File: config.mk
export PLATFORM = asap7
export DESIGN_NAME = mux_rr_arbiter
export DESIGN_NICKNAME = d
export VERILOG_FILES = /design/src/rtl/mux_arb_pkg.sv /design/src/rtl/mux_rr_arbiter_rr_pick.sv /design/src/rtl/mux_rr_arbiter.sv
export SDC_FILE = /design/constraint.sdc
export NUM_CORES = 1
export LEC_CHECK = 0
export BUFFER_PORTS_ARGS = -buffer_cell BUFx3_ASAP7_75t_R
export CAP_MARGIN = 20
export CORE_ASPECT_RATIO = 1.25
export CORE_MARGIN = 1
export CORE_UTILIZATION = 40
export CORNER = BC
export CTS_BUF_LIST = BUFx4_ASAP7_75t_R BUFx8_ASAP7_75t_R
export DETAILED_ROUTE_END_ITERATION = 7
export PLACE_DENSITY = 0.7
export SYNTH_ARGS = -nofsm -noshare
export SYNTH_HDL_FRONTEND = slang
export SYNTH_SLANG_ARGS = --single-unit
File: constraint.sdc
# times in ps, capacitances in fF
create_clock -name clk -period 240 [get_ports clk]
set_clock_uncertainty 10 [all_clocks]
set_input_delay 48 -clock clk [delete_from_list [all_inputs] [get_ports clk]]
set_output_delay 48 -clock clk [all_outputs]
set_load 2 [all_outputs]
File: src/rtl/mux_arb_pkg.sv
// Types and helper functions for the round-robin datapath arbiter.
package mux_arb_pkg;

    typedef enum logic {IDLE = 1'b0, BUSY = 1'b1} state_t;

    localparam int MAX_N  = 16;
    localparam int MAX_PW = 4;

    typedef struct packed {
        logic              found;
        logic [MAX_PW-1:0] idx;
    } pick_t;

    function automatic logic [MAX_N-1:0] onehot(input logic [MAX_PW-1:0] idx);
        logic [MAX_N-1:0] v;
        v = '0;
        v[idx] = 1'b1;
        return v;
    endfunction

    // First set bit scanning ptr, ptr+1, ... wrapping at n (n may be non-power-of-2).
    function automatic pick_t rr_select(input logic [MAX_N-1:0] req,
                                        input logic [MAX_PW-1:0] ptr,
                                        input int n);
        pick_t p;
        int    k;
        p = '0;
        for (int i = 0; i < MAX_N; i++) begin
            if (i < n && !p.found) begin
                k = int'(ptr) + i;
                if (k >= n) k = k - n;
                if (req[k[MAX_PW-1:0]]) begin
                    p.found = 1'b1;
                    p.idx   = k[MAX_PW-1:0];
                end
            end
        end
        return p;
    endfunction

endpackage

File: src/rtl/mux_rr_arbiter_rr_pick.sv
// Combinational round-robin winner selection starting at ptr.
module rr_pick
    import mux_arb_pkg::*;
#(
    parameter int N = 4,
    localparam int PW = $clog2(N)
) (
    input  logic [N-1:0]  req,
    input  logic [PW-1:0] ptr,
    output logic [PW-1:0] winner,
    output logic          found
);

    pick_t pick;

    always_comb begin
        pick   = rr_select(MAX_N'(req), MAX_PW'(ptr), N);
        winner = PW'(pick.idx);
        found  = pick.found;
    end

endmodule

File: src/rtl/mux_rr_arbiter.sv
// N:1 round-robin arbiter with packet lock feeding a single registered output beat.
module mux_rr_arbiter
    import mux_arb_pkg::*;
#(
    parameter int N = 4,
    parameter int W = 8,
    localparam int PW = $clog2(N)
) (
    input  logic           clk,
    input  logic           clrn,
    input  logic [N-1:0]   req,
    input  logic [N-1:0]   last,
    input  logic [N*W-1:0] data,
    output logic [N-1:0]   ack,
    output logic           out_valid,
    output logic [W-1:0]   out_data,
    output logic           out_last,
    input  logic           out_ready,
    output logic [N-1:0]   grant,
    output logic           busy
);

    state_t          state, state_nxt;
    logic [PW-1:0]   ptr;
    logic [PW-1:0]   own;
    logic [PW-1:0]   winner;
    logic            found;
    logic            free;
    logic            acc;
    logic [PW-1:0]   acc_idx;
    logic [W-1:0]    acc_data;
    logic            acc_last;

    function automatic logic [PW-1:0] inc_wrap(input logic [PW-1:0] i);
        return (int'(i) == N - 1) ? '0 : i + 1'b1;
    endfunction

    rr_pick #(.N(N)) u_pick (
        .req    (req),
        .ptr    (ptr),
        .winner (winner),
        .found  (found)
    );

    assign free     = !out_valid || out_ready;
    assign acc_data = data[int'(acc_idx)*W +: W];
    assign acc_last = last[acc_idx];

    always_ff @(posedge clk) begin
        if (!clrn) state <= IDLE;
        else       state <= state_nxt;
    end

    always_comb begin
        state_nxt = state;
        case (state)
            IDLE: if (acc && !acc_last) state_nxt = BUSY;
            BUSY: if (acc && acc_last)  state_nxt = IDLE;
            default: state_nxt = IDLE;
        endcase
    end

    // While locked only the owner may be accepted; others are invisible.
    always_comb begin
        ack     = '0;
        acc     = 1'b0;
        acc_idx = winner;
        if (clrn && free) begin
            case (state)
                IDLE: acc = found;
                BUSY: begin
                    acc_idx = own;
                    acc     = req[own];
                end
                default: acc = 1'b0;
            endcase
        end
        if (acc) ack[acc_idx] = 1'b1;
    end

    always_ff @(posedge clk) begin
        if (!clrn) begin
            ptr   <= '0;
            own   <= '0;
            grant <= '0;
            busy  <= 1'b0;
        end else if (acc) begin
            if (acc_last) begin
                ptr   <= inc_wrap(acc_idx);
                grant <= '0;
                busy  <= 1'b0;
            end else if (state == IDLE) begin
                own   <= acc_idx;
                grant <= N'(onehot(MAX_PW'(acc_idx)));
                busy  <= 1'b1;
            end
        end
    end

    // Output beat: load on accept, drop valid when drained with nothing new, hold on stall.
    always_ff @(posedge clk) begin
        if (!clrn) begin
            out_valid <= 1'b0;
            out_data  <= '0;
            out_last  <= 1'b0;
        end else if (free) begin
            out_valid <= acc;
            if (acc) begin
                out_data <= acc_data;
                out_last <= acc_last;
            end
        end
    end

endmodule

File: asap7_excerpts/config.mk
# Some lines of asap7/config.mk
# The design's config.mk overrides what is set with ?=.
export DONT_USE_CELLS          = *x1p*_ASAP7* *xp*_ASAP7*
export DONT_USE_CELLS          += SDF* ICG*
export IO_PLACER_H             ?= M4
export IO_PLACER_V             ?= M5
export PLACE_DENSITY ?= 0.60
export MIN_ROUTING_LAYER       ?= M2
export MIN_CLK_ROUTING_LAYER   ?= M4
export MAX_ROUTING_LAYER       ?= M7
File: asap7_excerpts/tech.lef
# Some lines of asap7/lef/asap7_tech_1x_201209.lef
LAYER M1
  TYPE ROUTING ;
  DIRECTION VERTICAL ;
  PITCH 0.036 ;
  WIDTH 0.018 ;
END M1
LAYER M2
  TYPE ROUTING ;
  DIRECTION HORIZONTAL ;
  WIDTH 0.018 ;
  PITCH 0.045 0.036 ;
END M2
LAYER M3
  TYPE ROUTING ;
  DIRECTION VERTICAL ;
  PITCH 0.036 ;
  WIDTH 0.018 ;
END M3
LAYER M4
  TYPE ROUTING ;
  DIRECTION HORIZONTAL ;
  PITCH 0.048 ;
  WIDTH 0.024 ;
END M4
LAYER M5
  TYPE ROUTING ;
  DIRECTION VERTICAL ;
  PITCH 0.048 ;
  WIDTH 0.024 ;
END M5
LAYER M6
  TYPE ROUTING ;
  DIRECTION HORIZONTAL ;
  PITCH 0.064 ;
  WIDTH 0.032 ;
END M6
LAYER M7
  TYPE ROUTING ;
  DIRECTION VERTICAL ;
  PITCH 0.064 ;
  WIDTH 0.032 ;
  TYPE ROUTING ;
  DIRECTION VERTICAL ;
END M7
# Some lines of asap7/lef/asap7sc7p5t_28_R_1x_220121a.lef
SITE asap7sc7p5t
  CLASS CORE ;
  SIZE 0.054 BY 0.270 ;
END asap7sc7p5t
File: asap7_excerpts/setRC.tcl
# Some lines of asap7/setRC.tcl
# Resistance in kohm and capacitance in fF, per um of wire. Final timing uses extracted values instead.
set_layer_rc -layer M2 -resistance 4.62311E-02 -capacitance 1.84542E-01
set_layer_rc -layer M3 -resistance 3.63251E-02 -capacitance 1.53955E-01
set_layer_rc -layer M4 -resistance 2.03083E-02 -capacitance 1.89434E-01
set_layer_rc -layer M5 -resistance 1.93005E-02 -capacitance 1.71593E-01
set_layer_rc -layer M6 -resistance 1.18619E-02 -capacitance 1.76146E-01
set_layer_rc -layer M7 -resistance 1.25311E-02 -capacitance 1.47030E-01
set_wire_rc -signal -resistance 3.23151E-02 -capacitance 1.73323E-01
set_wire_rc -clock -resistance 5.13971E-02 -capacitance 1.44549E-01
File: asap7_excerpts/cells.lib
/* An excerpt, not the whole library; the values are those that the flow read. Cells: for some kinds
   of gate, the type with the most total area after synthesis (run 1). Some cells of the worst setup
   path after layout (run 1) are included. Delay tables are given for some arcs of that path, cut to
   the rows and columns near its slews and loads. Further tables are examples, with their first few
   index points only. All files have the units and conditions of the first. Other cells, attributes
   and tables are omitted. */
/* asap7/lib/NLDM/asap7sc7p5t_AO_RVT_FF_nldm_211120.lib.gz */
library (asap7sc7p5t_AO_RVT_FF_nldm_211120) {
  delay_model : table_lookup;
  capacitive_load_unit (1,ff);
  leakage_power_unit : "1pW";
  time_unit : "1ps";
  voltage_unit : "1V";
  nom_temperature : 0;
  nom_voltage : 0.77;
  operating_conditions (PVT_0P77V_0C) {
    process : 1;
    temperature : 0;
    voltage : 0.77;
  }
  cell (AO222x2_ASAP7_75t_R) {
    area : 0.17496;
    leakage_power () {
      value : 140.366;
    }
    pin (Y) {
      direction : output;
      function : "(A1 * A2) + (B1 * B2) + (C1 * C2)";
    }
    pin (A1) {
      direction : input;
      capacitance : 0.612009;
      rise_capacitance : 0.604263;
      fall_capacitance : 0.612009;
    }
    pin (A2) {
      direction : input;
      capacitance : 0.577875;
      rise_capacitance : 0.577875;
      fall_capacitance : 0.577731;
    }
    pin (B1) {
      direction : input;
      capacitance : 0.608173;
      rise_capacitance : 0.601094;
      fall_capacitance : 0.608173;
    }
    pin (B2) {
      direction : input;
      capacitance : 0.561761;
      rise_capacitance : 0.561761;
      fall_capacitance : 0.56087;
    }
    pin (C1) {
      direction : input;
      capacitance : 0.652363;
      rise_capacitance : 0.652363;
      fall_capacitance : 0.652259;
    }
    pin (C2) {
      direction : input;
      capacitance : 0.609353;
      rise_capacitance : 0.609353;
      fall_capacitance : 0.602179;
    }
  }
}
/* asap7/lib/NLDM/asap7sc7p5t_INVBUF_RVT_FF_nldm_220122.lib.gz */
library (asap7sc7p5t_INVBUF_RVT_FF_nldm_211120) {
  lu_table_template (delay_template_7x7_x1) {
    variable_1 : input_net_transition;
    variable_2 : total_output_net_capacitance;
  }
  cell (BUFx6f_ASAP7_75t_R) {
    area : 0.1458;
    pin (Y) {
      direction : output;
      function : "A";
      timing () {
        related_pin : "A";
        timing_sense : positive_unate;
        timing_type : combinational;
        cell_fall (delay_template_7x7_x1) {
          index_1 ("5, 10");
          index_2 ("2.88, 5.76, 11.52");
          values ( \
            "11.6621, 13.293, 16.0337", \
            "13.3651, 14.9841, 17.745" \
          );
        }
      }
    }
    pin (A) {
      direction : input;
      capacitance : 1.33316;
      rise_capacitance : 1.33316;
      fall_capacitance : 1.32962;
    }
  }
  cell (INVx1_ASAP7_75t_R) {
    area : 0.04374;
    leakage_power () {
      value : 32.6162;
    }
    pin (Y) {
      direction : output;
      function : "!A";
      timing () {
        related_pin : "A";
        timing_sense : negative_unate;
        timing_type : combinational;
        cell_fall (delay_template_7x7_x1) {
          index_1 ("10, 20, 40");
          index_2 ("0.72, 1.44, 2.88, 5.76");
          values ( \
            "5.91043, 7.93671, 11.3697, 17.9746", \
            "7.4414, 10.1602, 14.3589, 21.2492", \
            "9.35102, 13.0167, 18.6943, 27.2499" \
          );
        }
      }
    }
    pin (A) {
      direction : input;
      capacitance : 0.683716;
      rise_capacitance : 0.683678;
      fall_capacitance : 0.683716;
    }
  }
}
/* asap7/lib/NLDM/asap7sc7p5t_OA_RVT_FF_nldm_211120.lib.gz */
library (asap7sc7p5t_OA_RVT_FF_nldm_211120) {
  lu_table_template (delay_template_7x7_x1) {
    variable_1 : input_net_transition;
    variable_2 : total_output_net_capacitance;
  }
  power_lut_template (power_template_7x7_x1) {
    variable_1 : input_transition_time;
    variable_2 : total_output_net_capacitance;
  }
  cell (OA211x2_ASAP7_75t_R) {
    area : 0.11664;
    leakage_power () {
      value : 109.87;
    }
    pin (Y) {
      direction : output;
      function : "(A1 * B * C) + (A2 * B * C)";
      internal_power () {
        related_pin : "C";
        when : "(!A1 * A2 * B)";
        rise_power (power_template_7x7_x1) {
          index_1 ("5, 10");
          index_2 ("1.44, 2.88, 5.76");
          values ( \
            "0.241871, 0.248194, 0.257926", \
            "0.239628, 0.245737, 0.255553" \
          );
        }
      }
    }
    pin (A1) {
      direction : input;
      capacitance : 0.541166;
      rise_capacitance : 0.536639;
      fall_capacitance : 0.541166;
    }
    pin (A2) {
      direction : input;
      capacitance : 0.570419;
      rise_capacitance : 0.570067;
      fall_capacitance : 0.570419;
    }
    pin (B) {
      direction : input;
      capacitance : 0.437017;
      rise_capacitance : 0.437017;
      fall_capacitance : 0.430291;
    }
    pin (C) {
      direction : input;
      capacitance : 0.447261;
      rise_capacitance : 0.447261;
      fall_capacitance : 0.439142;
    }
  }
  cell (OA31x2_ASAP7_75t_R) {
    area : 0.2187;
    pin (Y) {
      direction : output;
      function : "(A1 * B1) + (A2 * B1) + (A3 * B1)";
      timing () {
        related_pin : "A2";
        timing_sense : positive_unate;
        timing_type : combinational;
        cell_fall (delay_template_7x7_x1) {
          index_1 ("5, 10");
          index_2 ("2.88, 5.76");
          values ( \
            "19.444, 23.619", \
            "20.5606, 24.7433" \
          );
        }
      }
    }
    pin (A1) {
      direction : input;
      capacitance : 0.976859;
      rise_capacitance : 0.958731;
      fall_capacitance : 0.976859;
    }
    pin (A2) {
      direction : input;
      capacitance : 0.981166;
      rise_capacitance : 0.965254;
      fall_capacitance : 0.981166;
    }
    pin (A3) {
      direction : input;
      capacitance : 1.15869;
      rise_capacitance : 1.15869;
      fall_capacitance : 1.1571;
    }
    pin (B1) {
      direction : input;
      capacitance : 0.556164;
      rise_capacitance : 0.556164;
      fall_capacitance : 0.54864;
    }
  }
}
/* asap7/lib/NLDM/asap7sc7p5t_SIMPLE_RVT_FF_nldm_211120.lib.gz */
library (asap7sc7p5t_SIMPLE_RVT_FF_nldm_250407) {
  lu_table_template (delay_template_7x7) {
    variable_1 : input_net_transition;
    variable_2 : total_output_net_capacitance;
  }
  cell (AND2x4_ASAP7_75t_R) {
    area : 0.1458;
    pin (Y) {
      direction : output;
      function : "(A * B)";
      timing () {
        related_pin : "A";
        timing_sense : positive_unate;
        timing_type : combinational;
        cell_fall (delay_template_7x7) {
          index_1 ("10, 20");
          index_2 ("2.88, 5.76");
          values ( \
            "15.9704, 18.202", \
            "19.2737, 21.5035" \
          );
        }
      }
    }
    pin (A) {
      direction : input;
      capacitance : 1.12829;
      rise_capacitance : 1.12829;
      fall_capacitance : 1.10568;
    }
    pin (B) {
      direction : input;
      capacitance : 1.0873;
      rise_capacitance : 1.08537;
      fall_capacitance : 1.0873;
    }
  }
}
/* asap7/lib/NLDM/asap7sc7p5t_SEQ_RVT_FF_nldm_220123.lib */
library (asap7sc7p5t_SEQ_RVT_FF_nldm_220123) {
  lu_table_template (delay_template_7x7) {
    variable_1 : input_net_transition;
    variable_2 : total_output_net_capacitance;
  }
  power_lut_template (passive_power_template_7x1) {
    variable_1 : input_transition_time;
  }
  cell (DFFHQNx1_ASAP7_75t_R) {
    area : 0.2916;
    leakage_power () {
      value : 150.698;
    }
    pin (QN) {
      direction : output;
      function : "IQN";
      timing () {
        related_pin : "CLK";
        timing_sense : non_unate;
        timing_type : rising_edge;
        cell_rise (delay_template_7x7) {
          index_1 ("5, 10, 20, 40");
          index_2 ("2.88, 5.76");
          values ( \
            "42.5329, 51.6495", \
            "44.0722, 53.2093", \
            "46.6707, 55.7888", \
            "50.3807, 59.4977" \
          );
        }
      }
    }
    pin (CLK) {
      direction : input;
      capacitance : 0.52201;
      rise_capacitance : 0.517449;
      fall_capacitance : 0.52201;
      internal_power () {
        when : "(!D * !QN)";
        fall_power (passive_power_template_7x1) {
          index_1 ("5, 10, 20");
          values ( \
            "0.729938, 0.724046, 0.718802" \
          );
        }
      }
    }
    pin (D) {
      direction : input;
      capacitance : 0.62135;
      rise_capacitance : 0.62135;
      fall_capacitance : 0.619256;
    }
    ff (IQN,IQNN) {
      clocked_on : "CLK";
      next_state : "!D";
    }
  }
}
Yosys cells after proc, flatten, opt, wreduce, memory -nomap -nowiden
Cells that the tools add are included.
{"block": "totals", "reg_bits": 20, "out_inout_bits": 19}
{"block": "op_classes", "add_sub_neg": 8, "magnitude_cmp": 13, "n_eq_ne": 2, "shift": 1, "mux": 43, "bitwise": 2, "n_reduce_logical": 12}
{"cell": "greater-or-equal comparator 32 x 4 -> 1 bit, second input constant", "n": 3}
{"cell": "2-to-1 mux 4 bit", "n": 10}
{"cell": "2-to-1 mux 5 bit", "n": 7}
{"cell": "indexed part select 32 x 6 -> 8 bit", "n": 1}
{"cell": "< comparator 4 x 5 -> 1 bit, second input constant", "n": 4}
{"cell": "binary-select mux 1 bit (select 4 bit)", "n": 4}
{"cell": "2-to-1 mux 1 bit", "n": 13}
{"cell": "subtractor 4 bit, second input constant", "n": 3}
{"cell": "adder 2 x 2 -> 3 bit, second input constant", "n": 2}
{"cell": "< comparator 2 x 3 -> 1 bit, second input constant", "n": 2}
{"cell": "2-to-1 mux 2 bit", "n": 3}
{"cell": "AND reduction 2 bit", "n": 3}
{"cell": "logical AND 1 bit", "n": 5}
{"cell": "< comparator 2 x 5 -> 1 bit, second input constant", "n": 1}
{"cell": "binary-select mux 1 bit (select 2 bit)", "n": 2}
{"cell": "demux 1 bit (select 2 bit)", "n": 2}
{"cell": "greater-or-equal comparator 2 x 1 -> 1 bit, second input constant", "n": 2}
{"cell": "case mux 1 bit (2 select lines)", "n": 2}
{"cell": "subtractor 2 x 3 -> 4 bit, second input constant", "n": 1}
{"cell": "adder 2 x 1 -> 3 bit, second input constant", "n": 1}
{"cell": "greater-or-equal comparator 2 x 3 -> 1 bit, second input constant", "n": 1}
{"cell": "AND reduction 3 bit", "n": 1}
{"cell": "adder 2 x 1 -> 2 bit, second input constant", "n": 1}
{"cell": "== test 2 x 1 -> 1 bit, second input constant", "n": 1}
{"cell": "4 further kinds", "n": 6}

Longest topological paths before layout
Gate-level depths: netlist (run 1).
{"block": "logic_depth", "depth_word": 28, "mapped_depth": 9, "mapped_depth_nobuf": 7}

Modules after synthesis
Synthesis (run 1) repeated with hierarchy kept, for this count alone.
{"block": "hier_totals", "cells_unflattened": 175, "hier_area_um2": 20.747}
{"mod": "mux_rr_arbiter", "n_inst": 1, "cells_each": 160, "area_each_um2": 19.348}
{"mod": "rr_pick", "n_inst": 1, "cells_each": 15, "area_each_um2": 1.400}

Worst setup path after synthesis (run 1)
No wires, ideal clock.
{"block": "synth_timing", "kind": "input -> output", "start": "input port clrn", "end": "output port ack[1]", "arrival_ps": 202.3, "slack_ps": -20.3, "stages": 8, "path_buffers": 2, "path_cell_list": "BUFx6f -> OAI21x1 -> OR2x2 -> OA211x2 -> NOR2x1 -> BUFx3 -> AND2x2 -> AND2x2"}
{"block": "synth_between", "elab_chain_cells": 7, "word_cells_on_any_way": 9, "classes_between": "order compare: 2; mux: 5; reduce/logical: 2"}
{"element": "start, declared", "line": "mux_rr_arbiter.sv:10", "source": "input logic clrn,"}
{"element": "logical AND 1 bit (*)", "line": "mux_rr_arbiter.sv:68", "source": "if (clrn && free) begin"}
{"element": "2-to-1 mux 2 bit", "line": "mux_rr_arbiter.sv:68"}
{"element": "< comparator 2 x 3 -> 1 bit (implied by the code) or greater-or-equal comparator 2 x 1 -> 1 bit (tied branches)", "line": "mux_rr_arbiter.sv:78", "source": "if (acc) ack[acc_idx] = 1'b1;"}
{"element": "logical AND 1 bit (implied by the code)", "line": "mux_rr_arbiter.sv:78"}
{"element": "2-to-1 mux 1 bit (implied by the code)", "line": "mux_rr_arbiter.sv:78"}
{"element": "demux 1 bit (select 2 bit)", "line": "mux_rr_arbiter.sv:78"}
{"element": "2-to-1 mux 4 bit (*)", "line": "mux_rr_arbiter.sv:78"}
{"element": "end, declared", "line": "mux_rr_arbiter.sv:14", "source": "output logic [N-1:0] ack,"}
Mark *: on every way between the ends. The rest lies on a longest branch, timed or not.

Worst setup path in the final report (run 1)
{"block": "layout_timing", "start": "register ptr[1]", "end": "output port ack[1]"}
{"block": "layout_between", "elab_chain_cells": 19, "word_cells_on_any_way": 43, "classes_between": "add/sub: 7; order compare: 6; mux: 29; reduce/logical: 1"}
{"element": "start, declared", "line": "mux_rr_arbiter.sv:24", "source": "logic [PW-1:0] ptr;"}
{"element": "start signal, assigned", "line": "mux_rr_arbiter.sv:89", "source": "ptr <= inc_wrap(acc_idx);"}
{"element": "adder 2 x 1 -> 3 bit", "line": "mux_arb_pkg.sv:30", "source": "k = int'(ptr) + i;"}
{"element": "greater-or-equal comparator 32 x 4 -> 1 bit or subtractor 4 bit (tied branches)", "line": "mux_arb_pkg.sv:31", "source": "if (k >= n) k = k - n;"}
{"element": "2-to-1 mux 4 bit", "line": "mux_arb_pkg.sv:31"}
{"element": "2-to-1 mux 4 bit", "line": "mux_arb_pkg.sv:29", "source": "if (i < n && !p.found) begin"}
{"element": "binary-select mux 1 bit (select 4 bit)", "line": "mux_arb_pkg.sv:32", "source": "if (req[k[MAX_PW-1:0]]) begin"}
{"element": "2-to-1 mux 1 bit (implied by the code)", "line": "mux_arb_pkg.sv:32"}
{"element": "2-to-1 mux 5 bit", "line": "mux_arb_pkg.sv:32"}
{"element": "2-to-1 mux 5 bit", "line": "mux_arb_pkg.sv:29"}
{"element": "(+3 left out)"}
{"element": "2-to-1 mux 5 bit (*)", "line": "mux_arb_pkg.sv:29"}
{"element": "2-to-1 mux 2 bit", "line": "mux_rr_arbiter.sv:69", "source": "case (state)"}
{"element": "2-to-1 mux 2 bit", "line": "mux_rr_arbiter.sv:68"}
{"element": "< comparator 2 x 3 -> 1 bit (implied by the code) or greater-or-equal comparator 2 x 1 -> 1 bit (tied branches)", "line": "mux_rr_arbiter.sv:78"}
{"element": "logical AND 1 bit (implied by the code)", "line": "mux_rr_arbiter.sv:78"}
{"element": "2-to-1 mux 1 bit (implied by the code)", "line": "mux_rr_arbiter.sv:78"}
{"element": "demux 1 bit (select 2 bit)", "line": "mux_rr_arbiter.sv:78"}
{"element": "2-to-1 mux 4 bit (*)", "line": "mux_rr_arbiter.sv:78"}
Mark *: on every way between the ends. The rest lies on a longest branch, timed or not. The select of a mux whose other input is x is not followed.

Cells and area after synthesis (run 1), for the excerpt's cell types
{"lib_cell": "DFFHQNx1", "n": 20, "total_area_um2": 5.832}
{"lib_cell": "OA211x2", "n": 15, "total_area_um2": 1.750}
{"lib_cell": "AO222x2", "n": 8, "total_area_um2": 1.400}
{"lib_cell": "INVx1", "n": 26, "total_area_um2": 1.137}
{"lib_cell": "BUFx6f", "n": 2, "total_area_um2": 0.292}
{"lib_cell": "OA31x2", "n": 1, "total_area_um2": 0.219}
{"lib_cell": "other types (21)", "n": 94, "total_area_um2": 9.827}
{"lib_cell": "total", "n": 166, "total_area_um2": 20.456}

Slew, load and delay along the final worst setup path (run 1)
Loads are pin plus wire capacitance. Wire resistance can move a delay away from a plain table lookup.
{"block": "layout_path_start", "kind": "register -> output", "launch_clk_at_ps": 38.9}
{"lib_cell": "DFFHQNx1", "pins": "CLK -> QN", "edges": "rise -> rise", "input_wire_delay_ps": 0.0, "input_slew_ps": 16.9, "load_fF": 4.08, "arc_delay_ps": 49.5, "out_arrival_ps": 88.4}
{"lib_cell": "INVx1", "pins": "A -> Y", "edges": "rise -> fall", "input_wire_delay_ps": 0.3, "input_slew_ps": 33.7, "load_fF": 1.53, "arc_delay_ps": 12.4, "out_arrival_ps": 101.1}
{"lib_cell": "OA211x2", "pins": "A1 -> Y", "edges": "fall -> fall", "input_wire_delay_ps": 0.1, "input_slew_ps": 15.4, "load_fF": 1.80, "arc_delay_ps": 25.2, "out_arrival_ps": 126.4}
{"lib_cell": "OA21x2", "pins": "A1 -> Y", "edges": "fall -> fall", "input_wire_delay_ps": 0.1, "input_slew_ps": 12.1, "load_fF": 1.07, "arc_delay_ps": 17.9, "out_arrival_ps": 144.3}
{"lib_cell": "OA31x2", "pins": "A2 -> Y", "edges": "fall -> fall", "input_wire_delay_ps": 0.1, "input_slew_ps": 7.1, "load_fF": 3.26, "arc_delay_ps": 20.4, "out_arrival_ps": 164.8}
{"lib_cell": "AND2x4", "pins": "A -> Y", "edges": "fall -> fall", "input_wire_delay_ps": 0.2, "input_slew_ps": 14.6, "load_fF": 2.38, "arc_delay_ps": 17.1, "out_arrival_ps": 182.1}
{"lib_cell": "AND2x4", "pins": "B -> Y", "edges": "fall -> fall", "input_wire_delay_ps": 0.2, "input_slew_ps": 6.6, "load_fF": 1.54, "arc_delay_ps": 12.9, "out_arrival_ps": 195.2}
{"lib_cell": "BUFx6f", "pins": "A -> Y", "edges": "fall -> fall", "input_wire_delay_ps": 0.2, "input_slew_ps": 5.6, "load_fF": 2.18, "arc_delay_ps": 11.4, "out_arrival_ps": 206.8}
{"block": "layout_capture", "arrival_ps": 207.0, "t_required_ps": 182.0, "slack_ps": -25.0}

==> impl_metrics.env, run 1 <==
export IMPL_setup_viol=4
export IMPL_min_delay_path_class="input pin to flip-flop"
export IMPL_drt_pass1_iterations=4
export IMPL_path_clk_slew_ps=17
export IMPL_synth_xor_area_share_pct=0
export IMPL_final_nets=300
export IMPL_r2r_setup_slack_ps=3
export IMPL_reg2reg_depth=9
export IMPL_cp_max_fo=5
export IMPL_synth_adder_area_share_pct=0
export IMPL_status="finished with violations"
export IMPL_hold_ws_ps=17.8
export IMPL_ys_seq_area_share_pct=28.5
export IMPL_cp_start_kind="flip-flop"
export IMPL_synth_most_common_cell="INVx1"
export IMPL_synth_simple_gate_area_share_pct=18.6
export IMPL_violations="negative setup slack"
export IMPL_drive_above_1_share_pct=62.7
export IMPL_grt_max_degree=19
export IMPL_cts_root_buf="BUFx4"
export IMPL_m4_length_um=33
export IMPL_route_m3_wl_um=226
export IMPL_synth_seq_cells=20
export IMPL_p_seq_share_pct=25.7
export IMPL_critPathTopFamily="compound AO/OA/AOI/OAI gates"
export IMPL_critPathLaunch="ptr[1]$_SDFFE_PN0P_"
export IMPL_end_kind="output port"
export IMPL_dp_cells=301
export IMPL_synth_ff_type="DFFHQNx1"
export IMPL_yosysTopAreaCell="DFFHQNx1"
export IMPL_wl_m2_um=173
export IMPL_fp_dieH_um=10.0
export IMPL_hold_depth=3
export IMPL_p_comb_share_pct=65.7
export IMPL_start_util_pct=41.4
export IMPL_hold_viol=0
export IMPL_fmax_mhz=3770
export IMPL_p_int_mw=0.521
export IMPL_critPathBufInv=2
export IMPL_top_layer_used="M5"
export IMPL_yosysWarnings=1
export IMPL_track_usage_pct=7.49
export IMPL_timing_slew_headroom_pct=86.8
export IMPL_worstMarginPinSlew_ps=42.1
export IMPL_grt_first_pass_wirelength_um=792
export IMPL_min_from="out_ready"
export IMPL_ios=62
export IMPL_ant_nets=0
export IMPL_cp_common_cell="AND2x4"
export IMPL_cts_buffers=3
export IMPL_required_ps=182
export IMPL_finalSetupTns_ps=-97.8
export IMPL_syn_inst=166
export IMPL_p_sw_mw=0.286
export IMPL_wl_um=491
export IMPL_post_drt_wl_per_cell_um=1.57
export IMPL_synth_compound_area_share_pct=42.7
export IMPL_synthTopCellsByArea="DFFHQNx1 (29%), OA211x2 (8.6%), OA21x2 (7.0%)"
export IMPL_syn_area_sq_um=20.5
export IMPL_post_route_util_pct=62.6
export IMPL_worstPathCellList="INVx1, OA211x2, OA21x2, OA31x2, AND2x4, AND2x4, BUFx6f"
export IMPL_cts_hold_buf=0
export IMPL_num_vias=1846
export IMPL_drtIter0Drc=47
export IMPL_cts_sinks=20
export IMPL_synth_top_cell_area_share_pct=28.5
export IMPL_slew_viol_final=0
export IMPL_worstHoldEndpoint="out_valid$_SDFFE_PN0P_"
export IMPL_cts_tree="done"
export IMPL_num_rows=29
export IMPL_power_density_nw_per_um2=26100
export IMPL_p_clk_share_pct=8.6
export IMPL_syn_area_per_cell_sq_um=0.123
export IMPL_cts_htree_levels=1
export IMPL_ir_worst_vdd_mv=4.91
export IMPL_coreArea_sq_um=49.5
export IMPL_leakage_nw=20.3
export IMPL_port_buffers=61
export IMPL_async_reset_ff_share_pct=0
export IMPL_crit_type="flip-flop to output port"
export IMPL_clock_path_buffers=2
export IMPL_cpPeakStageDelay_ps=50
export IMPL_r2r_start="ptr[1]$_SDFFE_PN0P_"
export IMPL_clk_latency_ps=39
export IMPL_die_x_um=8.40
export IMPL_worst_slack_ps=-25.0
export IMPL_synth_comb_area_leader="compound AO/OA/AOI/OAI gates"
export IMPL_synthTopCellsByCount="INVx1 (26), DFFHQNx1 (20), OA211x2 (15)"
export IMPL_cp_num_cells=7
export IMPL_area_growth_pct=51.4
export IMPL_post_drt_via_cell_ratio=5.90
export IMPL_finalCriticalPeriod_ps=265
export IMPL_drc_errors=0
export IMPL_dpl_hpwl_um=406
export IMPL_critPathSlowestCell="DFFHQNx1"
export IMPL_post_route_period_util_pct=110
export IMPL_syn_num_nets=209
export IMPL_cap_viol_max_count=0
export IMPL_antenna_cells=0
export IMPL_critPathArrivalTime_ps=207
export IMPL_synth_cell_type_count=27
export IMPL_r2r_end="grant[0]$_SDFFE_PN0P_"
export IMPL_place_congestion=0.506
export IMPL_fin_cells=313
export IMPL_grt_pass1_vias=1809
export IMPL_grt_overflow=0
export IMPL_die_area_sq_um=83.9
export IMPL_rsz0062_at_grt="true"
export IMPL_switching_share_pct=35.4
-- worst max path at each step --
stage	end	slack (ps)
detailed placement	ack[3]	-11
global placement	ack[3]	-10
global route	ack[1]	-31
finish	ack[1]	-25
CTS	ack[2]	-25
floorplan	busy$_SDFFE_PN0P_	-10
-- cell type report --
type | count | area [sq um]
sequential | 20 | 5.83
multi-input combinational | 109 | 13.2
clock buffer | 3 | 0.306
fill | 292 | 18.5
inverter | 27 | 1.21
tap | 58 | 1.69
timing repair buffer | 96 | 8.75
-- registers in the layout, indices dropped and copies added (netlist names) --
signal and cells:
ptr 2, out_last 1, busy 1, state 1, own 2, grant 4
out_valid 1, out_data 8
-- metal layers --
layer / vias up / GRT usage (%)
M7: - / 0
M6: 0 / 0
M5: 0 / 6.46
M4: 43 / 1.63
M3: 102 / 14.1
M2: 926 / 14.7
M1: 775 / -
-- tightest hold or removal path, delay by kind of cell --
kind | cells | cell delay (ps)
compound gates | 1 | 14
buf+inv | 1 | 10
simple gates | 1 | 6
-- kinds of logic after synthesis --
family                 after synthesis
AO/OA/AOI/OAI                       68
flip-flops                          20
AND/OR/NAND/NOR                     41
buffers and inverters               37
-- layout by cell type, fill, tap and decap left out, types with 2 or more instances in the layout --
cell type	netlist	layout
OA21x2	14	14
INVx1	26	26
AO222x2	8	8
OR2x2	2	2
AND2x4	0	9
AND3x1	6	6
BUFx3	1	90
BUFx4	0	3
AOI221x1	2	2
OA221x2	2	2
AO211x2	2	2
AO22x1	4	4
NOR2x1	5	3
OAI21x1	2	2
BUFx6f	2	6
OA211x2	15	15
AOI21x1	2	2
OR3x1	3	3
DFFHQNx1	20	20
AND2x2	12	3
AO21x1	14	14
NOR2x2	0	2
NAND2x1	11	11
-- what timing repair did --
action,CTS,global route
pin swaps,9,5
gates resized for setup,15,0
endpoints found under the setup margin,4,4
setup buffers,8,1
-- metrics by stage --
stage,instance area [sq um],total power [mW],setup WS (ps)
finish,31.0,0.807,-25.0
global route,31.0,0.832,-30.6
CTS,30.9,0.802,-24.6
detailed placement,29.2,0.689,-11.1
global placement,29.2,0.689,-9.95
floorplan,20.9,0.555,-10.3
-- power by group through the flow --
| stage | Clock [mW] | Combinational, mW | Sequential, mW |
|---|---|---|---|
| floorplan | 0 | 0.347 | 0.208 |
| global placement | 0 | 0.477 | 0.212 |
| detailed placement | 0 | 0.476 | 0.212 |
| CTS | 0.0686 | 0.525 | 0.208 |
| global route | 0.0727 | 0.550 | 0.210 |
| finish | 0.0692 | 0.531 | 0.208 |
Power figures use the tool's default switching activity.
==> inputs of run 2 (changes only) <==
Settings changed: SETUP_SLACK_MARGIN set to 30.0.
==> run 2 against run 1 <==
The flow still finishes with violations (negative setup slack); global-route usage up 0.22 points; non-clock buffer count grew 3; sequential power about the same; clock power increased by 31%; final area rose by 2.5%; worst setup slack gained 0.59 ps; total power rose by 6.1%; hold slack worse by 0.91 ps; sequential share of layout area fell by 0.46 points; combinational power up 5.3%; largest power group unchanged.
==> impl_metrics.env, run 2 (synthesis results as in run 1) <==
export IMPL_reg2reg_depth=10
export IMPL_violations="negative setup slack"
export IMPL_cts_sinks=20
export IMPL_final_nets=304
export IMPL_drt_pass1_iterations=4
export IMPL_power_density_nw_per_um2=27000
export IMPL_worstMarginPinSlew_ps=40.8
export IMPL_wl_um=506
export IMPL_ios=62
export IMPL_track_usage_pct=7.71
export IMPL_path_clk_slew_ps=18
export IMPL_slew_viol_final=0
export IMPL_coreArea_sq_um=49.5
export IMPL_num_vias=1882
export IMPL_end_kind="output port"
export IMPL_timing_slew_headroom_pct=87.3
export IMPL_min_delay_path_class="input pin to flip-flop"
export IMPL_dpl_hpwl_um=408
export IMPL_drive_above_1_share_pct=63.1
export IMPL_die_area_sq_um=83.9
export IMPL_r2r_setup_slack_ps=-2
export IMPL_ant_nets=0
export IMPL_hold_ws_ps=16.8
export IMPL_clock_path_buffers=2
export IMPL_final_common_cell="BUFx3"
export IMPL_cts_root_buf="BUFx4"
export IMPL_cp_max_fo=4
export IMPL_num_rows=29
export IMPL_area_growth_pct=55.2
export IMPL_drc_errors=0
export IMPL_p_sw_mw=0.298
export IMPL_die_x_um=8.40
export IMPL_cap_viol_max_count=0
export IMPL_leakage_nw=21.0
export IMPL_p_comb_share_pct=65.2
export IMPL_cts_tree="done"
export IMPL_p_int_mw=0.559
export IMPL_finalCriticalPeriod_ps=264
export IMPL_final_cell_mix="BUFx3 (91), INVx1 (26), DFFHQNx1 (20)"
export IMPL_status="finished with violations"
export IMPL_route_m3_wl_um=240
export IMPL_cp_start_kind="flip-flop"
export IMPL_post_drt_via_cell_ratio=5.92
export IMPL_grt_overflow=0
export IMPL_rsz0062_at_grt="true"
export IMPL_required_ps=182
export IMPL_clk_latency_ps=39
export IMPL_hold_viol=0
export IMPL_worstHoldEndpoint="out_valid$_SDFFE_PN0P_"
export IMPL_p_seq_share_pct=24.2
export IMPL_post_drt_wl_per_cell_um=1.59
export IMPL_cts_hold_buf=0
export IMPL_regMostFlops="out_data"
export IMPL_largest_reg_flops=8
export IMPL_ir_worst_vdd_mv=5.96
export IMPL_dp_cells=302
export IMPL_final_fill_count=295
export IMPL_drtIter0Drc=29
export IMPL_post_route_period_util_pct=110
export IMPL_fp_dieH_um=10.0
export IMPL_hold_depth=3
export IMPL_cts_buffers=3
export IMPL_m4_length_um=28
export IMPL_worst_slack_ps=-24.4
export IMPL_switching_share_pct=34.8
export IMPL_antenna_cells=0
export IMPL_grt_pass1_vias=1917
export IMPL_finalSetupTns_ps=-100
export IMPL_p_clk_share_pct=10.6
export IMPL_cts_htree_levels=1
export IMPL_fmax_mhz=3780
export IMPL_min_from="out_ready"
export IMPL_place_congestion=0.509
export IMPL_grt_first_pass_wirelength_um=815
export IMPL_port_buffers=61
export IMPL_setup_viol=9
export IMPL_r2r_end="out_data[2]$_SDFFE_PN0P_"
export IMPL_crit_type="flip-flop to output port"
export IMPL_r2r_start="out_valid$_SDFFE_PN0P_"
export IMPL_critPathArrivalTime_ps=206
export IMPL_reg_top3="out_data: 8 flops, grant: 4 flops"
export IMPL_start_util_pct=41.4
export IMPL_grt_max_degree=19
export IMPL_fin_cells=318
export IMPL_wl_m2_um=177
[run 2: stage by stage]
| step | worst slack (ps) | utilization [%] | total power [mW] | instance area, sq um |
|---|---|---|---|---|
| after floorplan | -10.0 | - | 0.558 | 21.0 |
| after global placement | -10.4 | 59.3 | 0.694 | 29.3 |
| after detailed placement | -11.0 | 59.3 | 0.695 | 29.3 |
| after CTS | -23.2 | 64.2 | 0.857 | 31.7 |
| after global routing | -29.4 | 64.2 | 0.883 | 31.7 |
| final | -24.4 | 64.2 | 0.856 | 31.7 |
[run 2: how the worst max path moves through the flow]
| stage | startpoint | end | slack (ps) |
|---|---|---|---|
| 3_3_place_gp | req[0] | out_data[2]$_SDFFE_PN0P_ | -10 |
| 4_1_cts | ptr[1]$_SDFFE_PN0P_ | ack[2] | -23 |
| 3_5_place_dp | req[0] | out_data[2]$_SDFFE_PN0P_ | -11 |
| 6_report | out_valid$_SDFFE_PN0P_ | ack[2] | -24 |
| 5_1_grt | out_valid$_SDFFE_PN0P_ | ack[2] | -29 |
| 2_1_floorplan | clrn | busy$_SDFFE_PN0P_ | -10 |
[run 2: per-layer routing]
| metal | vias to the layer above | track usage, % | share of wire [%] |
|---|---|---|---|
| M7 | - | 0 | 0 |
| M6 | 0 | 0 | 0 |
| M5 | 0 | 6.26 | 12 |
| M4 | 46 | 1.52 | 5.5 |
| M3 | 84 | 15.0 | 47 |
| M2 | 966 | 15.1 | 35 |
| M1 | 786 | - | - |
[run 2: power by group through the flow]
stage / registers [mW] / logic [mW] / clock network, mW
after floorplan: 0.208 / 0.350 / 0
after global placement: 0.212 / 0.482 / 0
after detailed placement: 0.213 / 0.482 / 0
after CTS: 0.207 / 0.559 / 0.0906
after global routing: 0.209 / 0.580 / 0.0944
final: 0.207 / 0.559 / 0.0907
[run 2: layout make-up]
type | instances | area [sq um] | share of cell area, %
Sequential cell | 20 | 5.83 | 18.4
Multi-Input combinational cell | 110 | 13.4 | 42.2
Inverter | 27 | 1.21 | 3.81
Tap cell | 58 | 1.69 | 5.33
Clock buffer | 4 | 0.481 | 1.52
Timing Repair Buffer | 99 | 9.13 | 28.8
[run 2: what timing repair did]
action	CTS	global route
setup buffers	11	0
endpoints found under the setup margin	23	23
gates cloned	1	0
pin swaps	15	5
resized for setup	19	0
[run 2: worst max-delay path: stages, from the launching register on]
cell,delay [ps]
DFFHQNx1,43
OAI21x1,10
OR2x2,19
OA211x2,33
OR2x2,22
AND2x4,15
AND2x4,13
BUFx6f,11
==> inputs of run 3 (changes only) <==
Settings changed: CORE_ASPECT_RATIO 1.25 to 1.2, TNS_END_PERCENT set to 100.
==> run 3 against run 2 <==
The flow still finishes with violations (negative setup slack); worst setup slack better by 0.10 ps; combinational power is 3% higher; via count grew 2.0%; fmax is essentially flat; sequential power about the same; sequential share of layout area fell by 0.067 points; first-iteration DRC count decreased by 31%; global-route usage grew 0.092 points; total power fell by 0.19%; critical path type unchanged; final area grew 0.37%.
==> impl_metrics.env, run 3 (synthesis results as in run 1) <==
export IMPL_track_usage_pct=7.81
export IMPL_critPathBufInv=1
export IMPL_grt_pass1_vias=1944
export IMPL_final_common_cell="BUFx3"
export IMPL_drt_pass1_iterations=3
export IMPL_timing_slew_headroom_pct=85.1
export IMPL_final_nets=305
export IMPL_critPathTopFamily="simple AND/OR/NAND/NOR gates"
export IMPL_die_area_sq_um=83.9
export IMPL_regMostFlops="out_data"
export IMPL_worst_slack_ps=-24.3
export IMPL_end_kind="output port"
export IMPL_wl_m2_um=177
export IMPL_p_int_mw=0.550
export IMPL_cp_max_fo=3
export IMPL_grt_max_degree=19
export IMPL_p_clk_share_pct=8.8
export IMPL_antenna_cells=0
export IMPL_dp_cells=300
export IMPL_clock_path_buffers=2
export IMPL_path_clk_slew_ps=17
export IMPL_worstPathCellList="OAI21x1, OR2x2, OA211x2, OR2x2, AND2x4, AND2x4, BUFx6f"
export IMPL_wl_um=507
export IMPL_hold_viol=0
export IMPL_largest_reg_flops=8
export IMPL_power_density_nw_per_um2=26800
export IMPL_start_util_pct=41.8
export IMPL_finalCriticalPeriod_ps=264
export IMPL_worstMarginPinSlew_ps=47.6
export IMPL_port_buffers=61
export IMPL_num_vias=1919
export IMPL_drtIter0Drc=20
export IMPL_post_route_period_util_pct=110
export IMPL_ios=62
export IMPL_clk_latency_ps=39
export IMPL_cts_sinks=20
export IMPL_coreArea_sq_um=49.0
export IMPL_p_seq_share_pct=24.2
export IMPL_drc_errors=0
export IMPL_fin_cells=317
export IMPL_switching_share_pct=35.6
export IMPL_ir_worst_vdd_mv=4.87
export IMPL_p_sw_mw=0.305
export IMPL_drive_above_1_share_pct=63.6
export IMPL_setup_viol=4
export IMPL_reg_top3="out_data: 8 flops, grant: 4 flops"
export IMPL_m4_length_um=34
export IMPL_dpl_hpwl_um=411
export IMPL_critPathSlowestCell="DFFHQNx1"
export IMPL_post_drt_wl_per_cell_um=1.60
export IMPL_critPathArrivalTime_ps=206
export IMPL_rsz0062_at_grt="true"
export IMPL_leakage_nw=21.3
export IMPL_violations="negative setup slack"
export IMPL_p_comb_share_pct=67.0
export IMPL_place_congestion=0.506
export IMPL_status="finished with violations"
export IMPL_route_m3_wl_um=251
export IMPL_cts_root_buf="BUFx4"
export IMPL_cp_start_kind="flip-flop"
export IMPL_ant_nets=0
export IMPL_crit_type="flip-flop to output port"
export IMPL_fmax_mhz=3780
export IMPL_required_ps=182
export IMPL_area_growth_pct=55.7
export IMPL_final_cell_mix="BUFx3 (91), INVx1 (26), DFFHQNx1 (20)"
export IMPL_slew_viol_final=0
export IMPL_grt_first_pass_wirelength_um=843
export IMPL_die_x_um=8.53
export IMPL_cap_viol_max_count=0
export IMPL_post_drt_via_cell_ratio=6.05
export IMPL_cpPeakStageDelay_ps=43
export IMPL_cts_buffers=3
export IMPL_cts_tree="done"
export IMPL_post_route_util_pct=65.0
export IMPL_min_delay_path_class="input pin to flip-flop"
export IMPL_hold_ws_ps=17.3
export IMPL_cts_htree_levels=1
export IMPL_num_rows=28
export IMPL_fp_dieH_um=9.83
export IMPL_grt_overflow=0
run 3: per-stage QoR:
step	setup TNS, ps	instance area (sq um)	power (mW)	worst slack [ps]
6_report	-92.1	31.9	0.855	-24.3
5_1_grt	-115	31.9	0.882	-29.0
2_1_floorplan	-139	21.0	0.558	-10.0
3_3_place_gp	-150	29.3	0.696	-12.4
3_5_place_dp	-170	29.3	0.696	-12.8
4_1_cts	-91.2	31.4	0.840	-24.1
run 3: tightest hold or removal path: cells and delay by family:
kind / cells / cell delay [ps]
and+or+nand+nor: 1 / 6
buffers and inverters: 1 / 10
AOI/OAI and AO/OA: 1 / 14
run 3: final timing paths:
kind / start / end / slack (ps) / depth (start not counted)
worst max-delay path: out_valid$_SDFFE_PN0P_ / ack[3] / -24 / 7
worst min-delay path: out_ready / out_valid$_SDFFE_PN0P_ / 17 / 3
worst min register to register: out_last$_SDFFE_PN0P_ / out_last$_SDFFE_PN0P_ / 41 / 3
worst max register to register: out_valid$_SDFFE_PN0P_ / own[1]$_SDFFE_PN0P_ / 6 / 8
run 3: metal layers:
layer	vias to the layer above	global-route usage, %	part of all wire, %
M1	788	-	-
M2	982	15.8	35
M3	105	15.6	50
M4	44	1.44	6.7
M5	0	5.24	8.7
M6	0	0	0
M7	-	0	0
run 3: layout make-up:
cell class	count	area (sq um)
fill	269	17.1
multi-input combinational	110	13.5
timing repair buffer	100	9.27
sequential	20	5.83
tap	56	1.63
inverter	27	1.21
clock buffer	3	0.306
clock inverter	1	0.0729
run 3: power groups by stage:
stage | clock network, mW | logic [mW] | registers [mW]
2_1_floorplan | 0 | 0.350 | 0.208
3_3_place_gp | 0 | 0.484 | 0.213
3_5_place_dp | 0 | 0.483 | 0.213
4_1_cts | 0.0757 | 0.557 | 0.207
5_1_grt | 0.0782 | 0.594 | 0.210
6_report | 0.0751 | 0.573 | 0.207
run 3: what timing repair did:
item / CTS / global route
setup endpoints to repair: 23 / 23
setup buffers: 10 / 2
resized for setup: 15 / 6
pin swaps: 15 / 11
hold buffers: 0 / 0
cloned: 1 / 0
hold endpoints to repair: 0 / 0
